**src/rtl/angle_rom_lut_arb_if.sv**
```systemverilog
// Bus bundle for the shared angle-ROM lookup engine: per-channel request and
// response handshakes plus the ROM address/data pair.
interface angle_rom_lut_arb_if #(
  parameter int N_CH       = 4,
  parameter int ADDR_WIDTH = 10,
  parameter int DATA_WIDTH = 16,
  parameter int PW         = 12
);
  logic [N_CH-1:0]                 req_valid;
  logic [N_CH-1:0]                 req_ready;
  logic [N_CH-1:0][PW-1:0]         req_phase;
  logic [ADDR_WIDTH-1:0]           rom_addr;
  logic [DATA_WIDTH-1:0]           rom_rd_data;
  logic [N_CH-1:0]                 rsp_valid;
  logic [N_CH-1:0]                 rsp_ready;
  logic [N_CH-1:0][DATA_WIDTH-1:0] rsp_data;
  logic                            busy;

  modport master (
    output req_valid, req_phase, rom_rd_data, rsp_ready,
    input  req_ready, rom_addr, rsp_valid, rsp_data, busy
  );

  modport slave (
    input  req_valid, req_phase, rom_rd_data, rsp_ready,
    output req_ready, rom_addr, rsp_valid, rsp_data, busy
  );
endinterface

```
**src/rtl/angle_rom_lut_arb.sv**
```systemverilog
// Round-robin multi-channel front end for one single-port angle ROM, with
// optional quarter-wave folding and a 1-entry response buffer per channel.
module angle_rom_lut_arb_lane #(
  parameter int DATA_WIDTH = 16
) (
  input  logic                  clk,
  input  logic                  rst_n,
  input  logic                  load,
  input  logic [DATA_WIDTH-1:0] load_data,
  input  logic                  rsp_ready,
  output logic                  rsp_valid,
  output logic [DATA_WIDTH-1:0] rsp_data
);
  // load and pop never coincide: a channel is only issued with rsp_valid low
  always_ff @(posedge clk or negedge rst_n) begin
    if (!rst_n) begin
      rsp_valid <= 1'b0;
      rsp_data  <= '0;
    end else if (load) begin
      rsp_valid <= 1'b1;
      rsp_data  <= load_data;
    end else if (rsp_valid && rsp_ready) begin
      rsp_valid <= 1'b0;
    end
  end
endmodule

module angle_rom_lut_arb #(
  parameter  int N_CH       = 4,
  parameter  int ADDR_WIDTH = 10,
  parameter  int DATA_WIDTH = 16,
  parameter  int ROM_LAT    = 1,
  parameter  int FOLD_EN    = 1,
  localparam int PW         = ADDR_WIDTH + 2*FOLD_EN
) (
  input logic                clk,
  input logic                rst_n,
  angle_rom_lut_arb_if.slave bus
);
  localparam int CH_W = (N_CH > 1) ? $clog2(N_CH) : 1;

  logic [N_CH-1:0]                 inflight, elig, gnt;
  logic [N_CH-1:0]                 rsp_valid_l;
  logic [N_CH-1:0][DATA_WIDTH-1:0] rsp_data_l;
  logic [CH_W-1:0]                 ptr, gnt_idx, lo_idx, hi_idx;
  logic                            gnt_any, lo_any, hi_any;
  logic [PW-1:0]                   gnt_phase;
  logic [ADDR_WIDTH-1:0]           gnt_addr;
  logic                            gnt_sgn;
  logic [DATA_WIDTH-1:0]           rd_data;

  // Tag pipeline: stage s is valid in cycle C+1+s after a handshake in C
  logic [ROM_LAT:0]           vld_pipe;
  logic [ROM_LAT:0][CH_W-1:0] ch_pipe;
  logic [ROM_LAT:0]           sgn_pipe;

  always_comb begin
    inflight = '0;
    for (int i = 0; i < N_CH; i++)
      for (int s = 0; s <= ROM_LAT; s++)
        if (vld_pipe[s] && ch_pipe[s] == CH_W'(i)) inflight[i] = 1'b1;
  end

  assign elig = bus.req_valid & ~inflight & ~rsp_valid_l & {N_CH{rst_n}};

  // Round robin as two priority scans: lowest eligible at/after ptr, else lowest overall
  always_comb begin
    lo_idx = '0;
    lo_any = 1'b0;
    hi_idx = '0;
    hi_any = 1'b0;
    for (int i = N_CH-1; i >= 0; i--) begin
      if (elig[i]) begin
        lo_idx = CH_W'(i);
        lo_any = 1'b1;
      end
      if (elig[i] && CH_W'(i) >= ptr) begin
        hi_idx = CH_W'(i);
        hi_any = 1'b1;
      end
    end
    gnt_any = lo_any;
    gnt_idx = hi_any ? hi_idx : lo_idx;
    gnt     = '0;
    for (int i = 0; i < N_CH; i++)
      gnt[i] = gnt_any && (gnt_idx == CH_W'(i));
  end

  always_comb begin
    gnt_phase = '0;
    for (int i = 0; i < N_CH; i++)
      if (gnt[i]) gnt_phase = bus.req_phase[i];
  end

  generate
    if (FOLD_EN != 0) begin : g_fold
      // Odd quadrants run the table backwards; upper half-circle negates
      assign gnt_addr = gnt_phase[PW-2] ? ~gnt_phase[ADDR_WIDTH-1:0]
                                        :  gnt_phase[ADDR_WIDTH-1:0];
      assign gnt_sgn  = gnt_phase[PW-1];
    end else begin : g_nofold
      assign gnt_addr = gnt_phase;
      assign gnt_sgn  = 1'b0;
    end
  endgenerate

  always_ff @(posedge clk or negedge rst_n) begin
    if (!rst_n) begin
      ptr          <= '0;
      bus.rom_addr <= '0;
      vld_pipe     <= '0;
      ch_pipe      <= '0;
      sgn_pipe     <= '0;
    end else begin
      vld_pipe <= {vld_pipe[ROM_LAT-1:0], gnt_any};
      ch_pipe  <= {ch_pipe[ROM_LAT-1:0], gnt_idx};
      sgn_pipe <= {sgn_pipe[ROM_LAT-1:0], gnt_sgn};
      if (gnt_any) begin
        bus.rom_addr <= gnt_addr;
        ptr          <= (gnt_idx == CH_W'(N_CH-1)) ? '0 : gnt_idx + CH_W'(1);
      end
    end
  end

  // Two's complement wrap: negating the most negative word returns it unchanged
  assign rd_data = sgn_pipe[ROM_LAT] ? -bus.rom_rd_data : bus.rom_rd_data;

  for (genvar i = 0; i < N_CH; i++) begin : g_lane
    angle_rom_lut_arb_lane #(.DATA_WIDTH(DATA_WIDTH)) u_lane (
      .clk       (clk),
      .rst_n     (rst_n),
      .load      (vld_pipe[ROM_LAT] && ch_pipe[ROM_LAT] == CH_W'(i)),
      .load_data (rd_data),
      .rsp_ready (bus.rsp_ready[i]),
      .rsp_valid (rsp_valid_l[i]),
      .rsp_data  (rsp_data_l[i])
    );
  end

  assign bus.req_ready = gnt;
  assign bus.rsp_valid = rsp_valid_l;
  assign bus.rsp_data  = rsp_data_l;
  assign bus.busy      = (|vld_pipe) | (|rsp_valid_l);
endmodule
```
**src/flat_wrapper.sv**
```systemverilog
// flat-port wrapper written by rule: the top's interface ports become plain ports
module angle_rom_lut_arb_flat 
#(
  parameter  int N_CH       = 4,
  parameter  int ADDR_WIDTH = 10,
  parameter  int DATA_WIDTH = 16,
  parameter  int ROM_LAT    = 1,
  parameter  int FOLD_EN    = 1,
  localparam int PW         = ADDR_WIDTH + 2*FOLD_EN
)
  (clk, rst_n, bus_req_valid, bus_req_phase, bus_rom_rd_data, bus_rsp_ready, bus_req_ready, bus_rom_addr, bus_rsp_valid, bus_rsp_data, bus_busy);
  angle_rom_lut_arb_if #(.N_CH(N_CH), .ADDR_WIDTH(ADDR_WIDTH), .DATA_WIDTH(DATA_WIDTH)) bus_i ();
  input logic clk;
  input logic rst_n;
  input wire logic [$bits(bus_i.req_valid)-1:0] bus_req_valid;
  input wire logic [$bits(bus_i.req_phase)-1:0] bus_req_phase;
  input wire logic [$bits(bus_i.rom_rd_data)-1:0] bus_rom_rd_data;
  input wire logic [$bits(bus_i.rsp_ready)-1:0] bus_rsp_ready;
  output wire logic [$bits(bus_i.req_ready)-1:0] bus_req_ready;
  output wire logic [$bits(bus_i.rom_addr)-1:0] bus_rom_addr;
  output wire logic [$bits(bus_i.rsp_valid)-1:0] bus_rsp_valid;
  output wire logic [$bits(bus_i.rsp_data)-1:0] bus_rsp_data;
  output wire logic [$bits(bus_i.busy)-1:0] bus_busy;
  assign bus_i.req_valid = bus_req_valid;
  assign bus_i.req_phase = bus_req_phase;
  assign bus_i.rom_rd_data = bus_rom_rd_data;
  assign bus_i.rsp_ready = bus_rsp_ready;
  assign bus_req_ready = bus_i.req_ready;
  assign bus_rom_addr = bus_i.rom_addr;
  assign bus_rsp_valid = bus_i.rsp_valid;
  assign bus_rsp_data = bus_i.rsp_data;
  assign bus_busy = bus_i.busy;
  angle_rom_lut_arb #(.N_CH(N_CH), .ADDR_WIDTH(ADDR_WIDTH), .DATA_WIDTH(DATA_WIDTH), .ROM_LAT(ROM_LAT), .FOLD_EN(FOLD_EN)) u_core (.clk(clk), .rst_n(rst_n), .bus(bus_i));
endmodule
```
**config.mk**
```make
export PLATFORM = asap7
export DESIGN_NAME = angle_rom_lut_arb_flat
export DESIGN_NICKNAME = d
export VERILOG_FILES = /design/src/rtl/angle_rom_lut_arb_if.sv /design/src/rtl/angle_rom_lut_arb.sv /design/src/flat_wrapper.sv
export SDC_FILE = /design/constraint.sdc
export NUM_CORES = 1
export LEC_CHECK = 0
export BUFFER_PORTS_ARGS = -buffer_cell BUFx2_ASAP7_75t_R
export CAP_MARGIN = 20
export CORE_ASPECT_RATIO = 0.9
export CORE_UTILIZATION = 40
export CORNER = TC
export DETAILED_ROUTE_END_ITERATION = 7
export PLACE_DENSITY = 0.72
export SLEW_MARGIN = 20
export SYNTH_ARGS = -nofsm -noshare
export SYNTH_HDL_FRONTEND = slang
export SYNTH_SLANG_ARGS = --single-unit
```
**constraint.sdc**
```tcl
# times in ps, capacitances in fF
create_clock -name clk -period 915 [get_ports clk]
set_input_delay 183 -clock clk [delete_from_list [all_inputs] [get_ports clk]]
set_output_delay 183 -clock clk [all_outputs]
set_load 0.5 [all_outputs]
```
==> impl_results.md, run 1 <==
- Outcome: finished, final reports clean
- Synth area leader: DFFASRHQNx1
- Worst r2r src: u_core.ch_pipe[2]$_DFF_PN0_
- R2R cell count: 9
- RSZ-0062 raised after global routing: no
- Hold Path End: u_core.sgn_pipe[1]$_DFF_PN0_
- Antenna diodes: 0
- Worst R2R End: u_core.bus.rom_addr[7]$_DFFE_PN0P_
- Cts hold-fix bufs: 0
- F_max: 1380 MHz
- Peak VDD IR: 0.00163 V
- DIE WIDTH: 16.1 µm
- Number of CTS-inserted buffers: 9
- DR iter-0 viols: 119
- Drt via density: 6.55
- CP Capture Type: output pin
- Vias in the first global route: 5,173
- Synth Flop Type: DFFASRHQNx1
- Most instantiated library cell after synthesis: INVx1
- Power Total: 0.681 mW
- Crit Path Class: register to output pin
- CP max-delay cell: OR3x1
- Minimum clock period: 726 ps
- Clk buf depth: 2
- H-tree Lvls: 3
- Tcrit/Tclk final: 79.3%
- Vias: 5,479
- Clock root cell: BUFx4
- WL final: 1660 µm
- Routed WL per cell: 1.99 µm
- Number of nets in the layout: 815
- Ports: 157
- CTS tree: built
- Register clock-pin slew on the reported worst setup and hold paths: 24 ps
- Die area: 236 µm²
- Initial Util: 40.9%
- DP HPWL: 1240 µm
- Die Ht: 14.7 µm
- Critical Path RT: 732 ps
- Placed Cells: 822
- Setup bufs post-CTS: 0
- Worst reg2reg setup slack: 291 ps
- Rows: 46
- CTS Sinks: 88
- Seq/Total Area, Yosys: 46.7%
- Top post-synthesis cells by area: DFFASRHQNx1, OA21x2, AND2x2, INVx1, AO21x1
- Netlist cell types: 39
- # Max-Cap Violations: 0
- Final Skew: 3.56 ps
- #FFs+latches synth: 88
- Post-synth top cells: INVx1, DFFASRHQNx1, AND2x2
- Hold depth: 1
- First-pass GRT wire length: 2620 µm
- Hold crit path type: register to register
- Share of cells above drive strength 1: 42.6%
- Synth Warn #: 1
- Crit-path max cell delay: 111 ps
- Core box area: 174 µm²
- Largest net degree at the start of global routing: 72
- Clock Latency Late Sink: 64 ps
- Worst-Margin Slew: 244 ps
- # resized after CTS: 0
- Post-Synthesis Cells: 518
- Routability cong.: 0.569
- DRC Markers: 0
- Tot GR Track Use: 8.66%
- Synthesized cell area: 71.4 µm²
- Post-route ant nets: 0
- Slew headroom: 23.6%
- Leak: 57.9 nW
- Crit Path Max Fanout: 27
- Pwr Density: 7700 mW/mm²
- Async S/R FF share, synth: 100%
- Crit start category: register
- TNS Setup: 0 ps
- Port Buf Inserts: 156
- Max Slew Vio Count: 0
- Synth top area share: 46.7%
- Area grow syn2layout: 23.8%
- Min-delay src: u_core.sgn_pipe[0]$_DFF_PN0_
- Remaining Overflow, GRT: 0
- Fin. Hold Viols: 0
- Mean Syn Cell Area: 0.138 µm²
- Setup Viol. Count Final: 0
- First-pass DRT Iterations: 4
- Fin cells: 837
- Cell Chain, Critical Path: INVx2, OR3x1, AO33x2, AO221x1, INVx3, AND2x4, BUFx2
- WP data arrival: 543 ps
## worst max path at each step
stage,from,to,slack (ps),cells past startpoint
3_3_place_gp,rst_n,bus_req_ready[2],218,8
4_1_cts,u_core.ch_pipe[2]$_DFF_PN0_,bus_req_ready[1],191,7
5_1_grt,u_core.ch_pipe[2]$_DFF_PN0_,bus_req_ready[1],167,7
6_report,u_core.ch_pipe[2]$_DFF_PN0_,bus_req_ready[1],189,7
2_1_floorplan,bus_req_valid[0],bus_req_ready[2],342,7
3_5_place_dp,rst_n,bus_req_ready[2],209,8
## through the flow
stage,setup slack (ps),util (%),cell area [µm²],hold WS (ps)
finish,189,50.7,88.4,46.4
global placement,218,49.7,86.6,47.6
global route,167,50.7,88.4,48.5
CTS,191,50.7,88.4,46.5
floorplan,342,-,75.2,46.6
detailed placement,209,49.7,86.6,47.4
## layout by cell type (no fill, tap or decap), types with 3 or more instances in the layout
cell and instances:
OAI21x1 4, BUFx4 9, AOI211x1 10, INVx1 93
BUFx2 157, NOR2x1 12, DFFASRHQNx1 88, AO32x1 12
XOR2x2 5, AOI21x1 3, TIEHIx1 88, OR3x1 18
AO21x1 41, OA21x2 50, BUFx10 3, AND2x2 57
BUFx3 3, NAND2x1 38, OR2x2 4, OA211x2 9
AND3x1 10, XNOR2x2 10
## cell families (layout without fill, tap and decap cells)
group / count (synthesis) / count (layout) / synth area share [%]
buffers and inverters: 129 / 269 / 9.89
AOI/OAI and AO/OA: 140 / 140 / 21.8
DFF: 88 / 88 / 46.7
xor gates and xnor gates: 15 / 15 / 3.37
and+or+nand+nor: 145 / 145 / 18.2
other: 1 / 88 / 0.0613
## flip-flops by register name, indices dropped and copies added, names as in the netlist
signal / cells
u_core.ptr: 2
u_core.ch_pipe: 4
u_core.vld_pipe: 2
u_core.g_lane.u_lane.rsp_data: 64
u_core.sgn_pipe: 2
u_core.g_lane.u_lane.rsp_valid: 4
u_core.bus.rom_addr: 10
## area by class of cell
class / count / area (µm²)
Fill cell: 943 / 86.0
Sequential cell: 88 / 33.4
Multi-Input combinational cell: 300 / 30.9
Timing Repair Buffer: 158 / 11.6
Inverter: 96 / 4.26
Tie cell: 88 / 3.85
Tap cell: 92 / 2.68
Clock buffer: 14 / 1.68
Clock inverter: 1 / 0.0875
## where the power goes
part / internal [mW] / total [mW] / switching [mW]
Clock: 0.0341 / 0.0710 / 0.0370
Combinational: 0.202 / 0.376 / 0.173
Sequential: 0.197 / 0.234 / 0.0379
## metal layers
| layer | share of wire (%) | vias to the layer above | wire (µm) | track usage, % |
|---|---|---|---|---|
| M1 | - | 2021 | - | - |
| M2 | 39 | 2993 | 642 | 20.4 |
| M3 | 46 | 397 | 761 | 16.1 |
| M4 | 12 | 68 | 202 | 3.60 |
| M5 | 3.4 | 0 | 57 | 2.46 |
| M6 | 0 | 0 | 0 | 0 |
| M7 | 0 | - | 0 | 0 |
## worst max-delay path, delay by kind of cell, from the launching register on
kind | cells | cell delay, ps
and+or+nand+nor | 2 | 145
buffers and inverters | 3 | 89
AOI/OAI and AO/OA | 2 | 160
DFF | 1 | 76
No activity file was read; power rests on OpenSTA's default activity.
==> run 2, diff against run 1 <==
==> constraint.sdc (replaced) <==
# times in ps, capacitances in fF
create_clock -name clk -period 760 [get_ports clk]
set_input_delay 152 -clock clk [delete_from_list [all_inputs] [get_ports clk]]
set_output_delay 152 -clock clk [all_outputs]
set_load 0.5 [all_outputs]
==> run 2 against run 1 <==
Effect of this change:
- flip-flop and latch count is the same
- utilization grew 0.23 points
- clock skew grew 0.21 ps
- power grew 20%
- global-route usage shrank 0.17 points
- critical path depth grew 1
- final cell count grew 0.60%
- combinational power grew 20%
- routed wire length shrank 2.3%
- via count shrank 1.9%
- worst setup slack lost 65 ps
- first-iteration DRC count grew 17%
- largest power group unchanged
==> impl_results.md, run 2 (synthesis gave the netlist of run 1 again) <==
- Largest registers: u_core.g_lane.u_lane.rsp_data: 64 flops, u_core.bus.rom_addr: 10 flops (unchanged)
- Fillcell total: 918 (was 943)
- First-pass GRT wire length: 2570 µm (was 2620 µm)
- Most common cell after layout, fill and taps aside: BUFx2 (unchanged)
- Placed Cells: 826 (was 822)
- Rows: 46 (unchanged)
- Crit start category: input pin (was register)
- Max Slew Vio Count: 0 (unchanged)
- Setup bufs post-CTS: 0 (unchanged)
- Crit Path Max Fanout: 23 (was 27)
- WL final: 1630 µm (was 1660 µm)
- Tcrit/Tclk final: 83.7%
- Die Ht: 14.7 µm (unchanged)
- Drt via density: 6.38 (was 6.55)
- Remaining Overflow, GRT: 0 (unchanged)
- Cell Chain, Critical Path: BUFx3, AND3x1, OA31x2, AND3x1, AO221x1, INVx3, AND2x4, BUFx2 (was INVx2, OR3x1, AO33x2, AO221x1, INVx3, AND2x4, BUFx2)
- Antenna diodes: 0 (unchanged)
- Ports: 157 (unchanged)
- M4 wire len: 219 µm (was 202 µm)
- Most used routing layer in global routing: M2 (unchanged)
- Clock Latency Late Sink: 64 ps (about the same)
- Die area: 236 µm² (unchanged)
- Initial Util: 40.9% (unchanged)
- DRC Markers: 0 (unchanged)
- Final Skew: 3.78 ps (was 3.56 ps)
- # Max-Cap Violations: 0 (unchanged)
- Cts hold-fix bufs: 0 (unchanged)
- F_max: 1570 MHz
- Register clock-pin slew on the reported worst setup and hold paths: 25 ps (was 24 ps)
- Core box area: 174 µm² (unchanged)
- Crit Path Class: input pin to output pin (was register to output pin)
- Routed WL per cell: 1.93 µm (was 1.99 µm)
- Crit-path max cell delay: 79 ps (was 111 ps)
- # resized after CTS: 0 (unchanged)
- Most frequent CP cell: AND3x1
- CP Capture Type: output pin (unchanged)
- Fin cells: 842 (was 837)
- H-tree Lvls: 3 (unchanged)
- Hold depth: 1 (unchanged)
- Pwr Density: 9240 mW/mm² (was 7700 mW/mm²)
- GR Util M4: 3.52% (was 3.60%)
- Worst-Margin Slew: 220 ps (was 244 ps)
- Number of CTS-inserted buffers: 9 (unchanged)
- Vias in the first global route: 5,082 (was 5,173)
- Critical Path RT: 608 ps (was 732 ps)
- First-pass DRT Iterations: 3 (was 4)
- M2 usage: 20.0% (was 20.4%)
- Number of nets in the layout: 819 (was 815)
- CTS tree: built (unchanged)
- Setup Viol. Count Final: 0 (unchanged)
- RSZ-0062 raised after global routing: no (unchanged)
- Largest reg by FF count: u_core.g_lane.u_lane.rsp_data (unchanged)
- Max FFs per register: 64 (unchanged)
- Commonest cells after routing, fill and taps aside: BUFx2, INVx1, DFFASRHQNx1, TIEHIx1, AND2x2 (unchanged)
- Peak VDD IR: 0.00193 V (was 0.00163 V)
- Largest net degree at the start of global routing: 72 (unchanged)
- Leak: 58.6 nW (was 57.9 nW)
- M3 Resource Use GR: 15.5% (was 16.1%)
- Clk buf depth: 2 (unchanged)
- R2R cell count: 9 (unchanged)
- Fin. Hold Viols: 0 (unchanged)
- Area grow syn2layout: 24.4% (was 23.8%)
- Post-route ant nets: 0 (unchanged)
- Tot GR Track Use: 8.49% (was 8.66%)
- Outcome: finished, final reports clean (unchanged)
- TNS Setup: 0 ps (unchanged)
- Minimum clock period: 636 ps
- M3 routed WL: 722 µm (was 761 µm)
- Fin util: 50.9% (was 50.7%)
- Routability cong.: 0.563 (was 0.569)
- WP data arrival: 484 ps (was 543 ps)
- Slew headroom: 31.2% (was 23.6%)
- Vias: 5,375 (was 5,479)
- DIE WIDTH: 16.1 µm (unchanged)
- Port Buf Inserts: 156 (unchanged)
- Share of cells above drive strength 1: 42.9% (was 42.6%)
- CTS Sinks: 88 (unchanged)
- DRT M2 WL: 616 µm (was 642 µm)
- CP max-delay cell: AO221x1 (was OR3x1)
- Clock root cell: BUFx4 (unchanged)
- DR iter-0 viols: 139 (was 119)
- DP HPWL: 1240 µm (about the same)
- Hold crit path type: register to register (unchanged)
run 2: cell count changes in the layout (fill, tap and decap cells not counted), sizes merged:
cell,previous run,this run
INV,97,99
BUF,172,175
run 2: metal layers:
metal	vias up	share of wire, %
M5	2	4.1
M3	405	44
M4	74	13
M2	2864	38
M7	-	0
M6	0	0
M1	2030	-
run 2: per-stage QoR:
step | worst slack, ps | instance area [µm²] | power, mW | hold slack, ps
CTS | 125 | 88.8 | 0.825 | 46.6
global placement | 131 | 87.0 | 0.735 | 47.9
global route | 106 | 88.8 | 0.857 | 47.6
finish | 124 | 88.8 | 0.820 | 46.2
floorplan | 249 | 75.2 | 0.640 | 46.6
detailed placement | 124 | 87.0 | 0.740 | 47.7
run 2: critical path: cells and delay by family:
kind                   cells  cell delay (ps)
AO/OA/AOI/OAI              2              115
buffers and inverters      3              106
AND/OR/NAND/NOR            3               98
run 2: path summary, 6_finish.rpt:
path / start / end / slack, ps
setup / recovery: rst_n / bus_req_ready[1] / 124
max in group asynchronous: rst_n / u_core.ch_pipe[2]$_DFF_PN0_ / 532
setup reg to reg: u_core.ch_pipe[2]$_DFF_PN0_ / u_core.bus.rom_addr[6]$_DFFE_PN0P_ / 234
min in group asynchronous: rst_n / u_core.g_lane[3].u_lane.rsp_data[3]$_DFFE_PN0P_ / 85
hold / removal: u_core.sgn_pipe[0]$_DFF_PN0_ / u_core.sgn_pipe[1]$_DFF_PN0_ / 46
hold reg to reg: u_core.sgn_pipe[0]$_DFF_PN0_ / u_core.sgn_pipe[1]$_DFF_PN0_ / 46
run 2: layout make-up:
cell class                      count  area (µm²)  area share, %
Tie cell                           88        3.85           4.33
Clock inverter                      3       0.277          0.312
Timing Repair Buffer              162        11.9           13.4
Tap cell                           92        2.68           3.02
Sequential cell                    88        33.4           37.6
Clock buffer                       13        1.55           1.74
Inverter                           96        4.26           4.79
Multi-Input combinational cell    300        30.9           34.8
run 2: power breakdown:
group / leakage [nW] / switching, mW / internal [mW]
combinational: 40.8 / 0.208 / 0.245
clock: 2.26 / 0.0465 / 0.0390
sequential: 15.5 / 0.0461 / 0.237
total: 58.6 / 0.300 / 0.520
==> run 3, diff against run 2 <==
--- a/config.mk
+++ b/config.mk
@@ -5,13 +5,14 @@
 export SDC_FILE = /design/constraint.sdc
 export NUM_CORES = 1
 export LEC_CHECK = 0
+export ABC_AREA = 1
 export BUFFER_PORTS_ARGS = -buffer_cell BUFx2_ASAP7_75t_R
 export CAP_MARGIN = 20
 export CORE_ASPECT_RATIO = 0.9
 export CORE_UTILIZATION = 40
 export CORNER = TC
 export DETAILED_ROUTE_END_ITERATION = 7
-export PLACE_DENSITY = 0.72
+export PLACE_DENSITY = 0.73
 export SLEW_MARGIN = 20
 export SYNTH_ARGS = -nofsm -noshare
 export SYNTH_HDL_FRONTEND = slang
==> constraint.sdc (replaced) <==
# times in ps, capacitances in fF
create_clock -name clk -period 575 [get_ports clk]
set_input_delay 115 -clock clk [delete_from_list [all_inputs] [get_ports clk]]
set_output_delay 115 -clock clk [all_outputs]
set_load 0.5 [all_outputs]
==> run 3 against run 2 <==
Effect of this change:
- worst hold slack got worse by 3.3 ps
- combinational power rose by 69%
- register-to-register slack lost 120 ps
- largest cell class is now multi-input gates
- final cell count grew 16%
- synthesized area grew 16%
- utilization down 0.89 points
==> impl_results.md, run 3 <==
- Outcome: finished, final reports clean (unchanged)
- Post-route ant nets: 0 (unchanged)
- Number of CTS-inserted buffers: 9 (unchanged)
- Fin cells: 973 (was 842)
- Clock Latency Late Sink: 67 ps (was 64 ps)
- DIE WIDTH: 17.1 µm (was 16.1 µm)
- Die Ht: 15.6 µm (was 14.7 µm)
- Tcrit/Tclk final: 96.0%
- Most common cell after layout, fill and taps aside: BUFx2 (unchanged)
- Largest net degree at the start of global routing: 64 (was 72)
- GR Util M4: 3.17% (was 3.52%)
- Antenna diodes: 0 (unchanged)
- Clock root cell: BUFx4 (unchanged)
- WL final: 1830 µm (was 1630 µm)
- Worst-Margin Slew: 206 ps (was 220 ps)
- Initial Util: 40.5% (was 40.9%)
- Largest registers: u_core.g_lane.u_lane.rsp_data: 64 flops, u_core.bus.rom_addr: 10 flops (unchanged)
- Hold crit path type: input pin to asynchronous set/reset pin (was register to register)
- #FFs+latches synth: 88 (unchanged)
- DRC Markers: 0 (unchanged)
- Leak: 66.1 nW (was 58.6 nW)
- M2 usage: 19.4% (was 20.0%)
- Final worst slack: 22.9 ps (was 124 ps)
- Die area: 268 µm² (was 236 µm²)
- Synth Warn #: 1 (unchanged)
- Critical Path RT: 460 ps (was 608 ps)
- Crit start category: register (was input pin)
- H-tree Lvls: 3 (unchanged)
- Top post-synthesis cells by area: DFFASRHQNx1, NOR2x1, NAND2x1, NAND3x1, INVx1 (was DFFASRHQNx1, OA21x2, AND2x2, INVx1, AO21x1)
- Most instantiated library cell after synthesis: INVx1 (unchanged)
- Slew headroom: 35.5% (was 31.2%)
- DR iter-0 viols: 125 (was 139)
- Post-place setup slack: 53.2 ps (was 124 ps)
- Area grow syn2layout: 23.7% (was 24.4%)
- Fin area: 102 µm² (was 88.8 µm²)
- Ports: 157 (unchanged)
- Synthesized cell area: 82.6 µm² (was 71.4 µm²)
- Synth area leader: DFFASRHQNx1 (unchanged)
- WP data arrival: 437 ps (was 484 ps)
- Routability cong.: 0.586 (was 0.563)
- Number of nets in the layout: 944 (was 819)
- Setup Viol. Count Final: 0 (unchanged)
- Synth Flop Type: DFFASRHQNx1 (unchanged)
- Port Buf Inserts: 156 (unchanged)
- Fin. Hold Viols: 0 (unchanged)
- Share of cells above drive strength 1: 30.2% (was 42.9%)
- Placed Cells: 954 (was 826)
- Commonest cells after routing, fill and taps aside: BUFx2, INVx1, DFFASRHQNx1, TIEHIx1, NOR2x1 (was BUFx2, INVx1, DFFASRHQNx1, TIEHIx1, AND2x2)
- Pwr Density: 12,000 mW/mm² (was 9240 mW/mm²)
- CTS tree: built (unchanged)
- Netlist cell types: 30 (was 39)
- # Max-Cap Violations: 0 (unchanged)
- TNS Setup: 0 ps (unchanged)
- Async S/R FF share, synth: 100% (unchanged)
- Vias: 6,046 (was 5,375)
- Clk buf depth: 2 (unchanged)
- Post-Synthesis Cells: 619 (was 518)
- Mean Syn Cell Area: 0.133 µm² (was 0.138 µm²)
- Remaining Overflow, GRT: 0 (unchanged)
- Minimum clock period: 552 ps
- Vias in the first global route: 5,689 (was 5,082)
- Seq/Total Area, Yosys: 40.4% (was 46.7%)
- Peak VDD IR: 0.00310 V (was 0.00193 V)
- Largest reg by FF count: u_core.g_lane.u_lane.rsp_data (unchanged)
- M3 Resource Use GR: 16.2% (was 15.5%)
- Crit Path Class: register to output pin (was input pin to output pin)
- First-pass DRT Iterations: 3 (unchanged)
- Routed WL per cell: 1.88 µm (was 1.93 µm)
- Tot GR Track Use: 8.41% (was 8.49%)
- Max Slew Vio Count: 0 (unchanged)
- F_max: 1810 MHz
- Core box area: 204 µm² (was 174 µm²)
- Cts hold-fix bufs: 0 (unchanged)
- # resized after CTS: 0 (unchanged)
- Post-synth top cells: INVx1, DFFASRHQNx1, NOR2x1 (was INVx1, DFFASRHQNx1, AND2x2)
- Register clock-pin slew on the reported worst setup and hold paths: 29 ps (was 25 ps)
- Rows: 50 (was 46)
- DP HPWL: 1440 µm (was 1240 µm)
- Most used routing layer in global routing: M2 (unchanged)
- Max FFs per register: 64 (unchanged)
- Synth top area share: 40.4% (was 46.7%)
- CTS Sinks: 88 (unchanged)
- Crit Path Max Fanout: 17 (was 23)
- CP Capture Type: output pin (unchanged)
- DP Area: 100 µm² (was 87.0 µm²)
- Final Skew: 5.06 ps (was 3.78 ps)
- RSZ-0062 raised after global routing: no (unchanged)
- First-pass GRT wire length: 2880 µm (was 2570 µm)
- Drt via density: 6.21 (was 6.38)
## run 3: routing by layer
metal | vias up | wire (µm)
M1 | 2315 | -
M2 | 3265 | 703
M3 | 371 | 847
M4 | 95 | 192
M5 | 0 | 82
M6 | 0 | 0
M7 | - | 0
## run 3: path summary, 6_finish.rpt
kind / slack (ps) / endpoint / startpoint / cells past startpoint
setup / recovery: 23 / bus_req_ready[1] / u_core.vld_pipe[1]$_DFF_PN0_ / 10
hold / removal: 43 / u_core.ptr[1]$_DFFE_PN0P_ / rst_n / 1
setup reg to reg: 118 / u_core.bus.rom_addr[8]$_DFFE_PN0P_ / u_core.vld_pipe[1]$_DFF_PN0_ / 13
hold reg to reg: 54 / u_core.sgn_pipe[1]$_DFF_PN0_ / u_core.sgn_pipe[0]$_DFF_PN0_ / 1
max in group asynchronous: 401 / u_core.g_lane[1].u_lane.rsp_data[13]$_DFFE_PN0P_ / rst_n / 2
min in group clk: 53 / u_core.g_lane[3].u_lane.rsp_valid$_DFFE_PN0P_ / bus_rsp_ready[3] / 2
## run 3: logic make-up (layout without fill, tap and decap cells)
kind of cell,after synthesis,after routing,synth area share [%]
compound gates,99,99,12.3
xor+xnor,14,14,2.72
buf+inv,145,312,9.02
flops,88,88,40.4
other cells,1,88,0.0530
simple gates,272,272,35.6
## run 3: critical path, cell delays in order, from the launching register on
cell         delay, ps
DFFASRHQNx1         73
INVx2               23
NAND3x1             26
BUFx3               34
AND4x1              42
NOR2x1              24
OAI21x1             15
BUFx3               45
OAI21x1             35
INVx1               26
BUFx2               23
## run 3: timing repair
item                                    4_1_cts  5_1_grt
endpoints found under the setup margin        0        1
endpoints found under the hold margin         0        0
setup buffers                                 0        5
## run 3: area by class of cell
class / instances / area [µm²]
clock buffer: 10 / 1.09
clock inverter: 4 / 0.379
fill: 1041 / 102
inverter: 122 / 5.60
multi-input combinational: 385 / 41.7
sequential: 88 / 33.4
tap: 100 / 2.92
tie: 88 / 3.85
timing repair buffer: 176 / 13.2
## run 3: power by group
part	leakage [nW]	internal, mW	switching [mW]
Sequential	15.6	0.312	0.0436
Clock	1.77	0.0380	0.0643
Combinational	48.8	0.323	0.441
Total	66.1	0.672	0.549
## run 3: stage by stage
step	total power [mW]	utilization [%]	hold slack (ps)
after global routing	1.27	50.0	40.4
final	1.22	50.0	42.9
after global placement	1.11	49.1	54.0
after CTS	1.22	49.8	42.1
after detailed placement	1.12	49.1	53.4
after floorplan	0.948	-	46.6
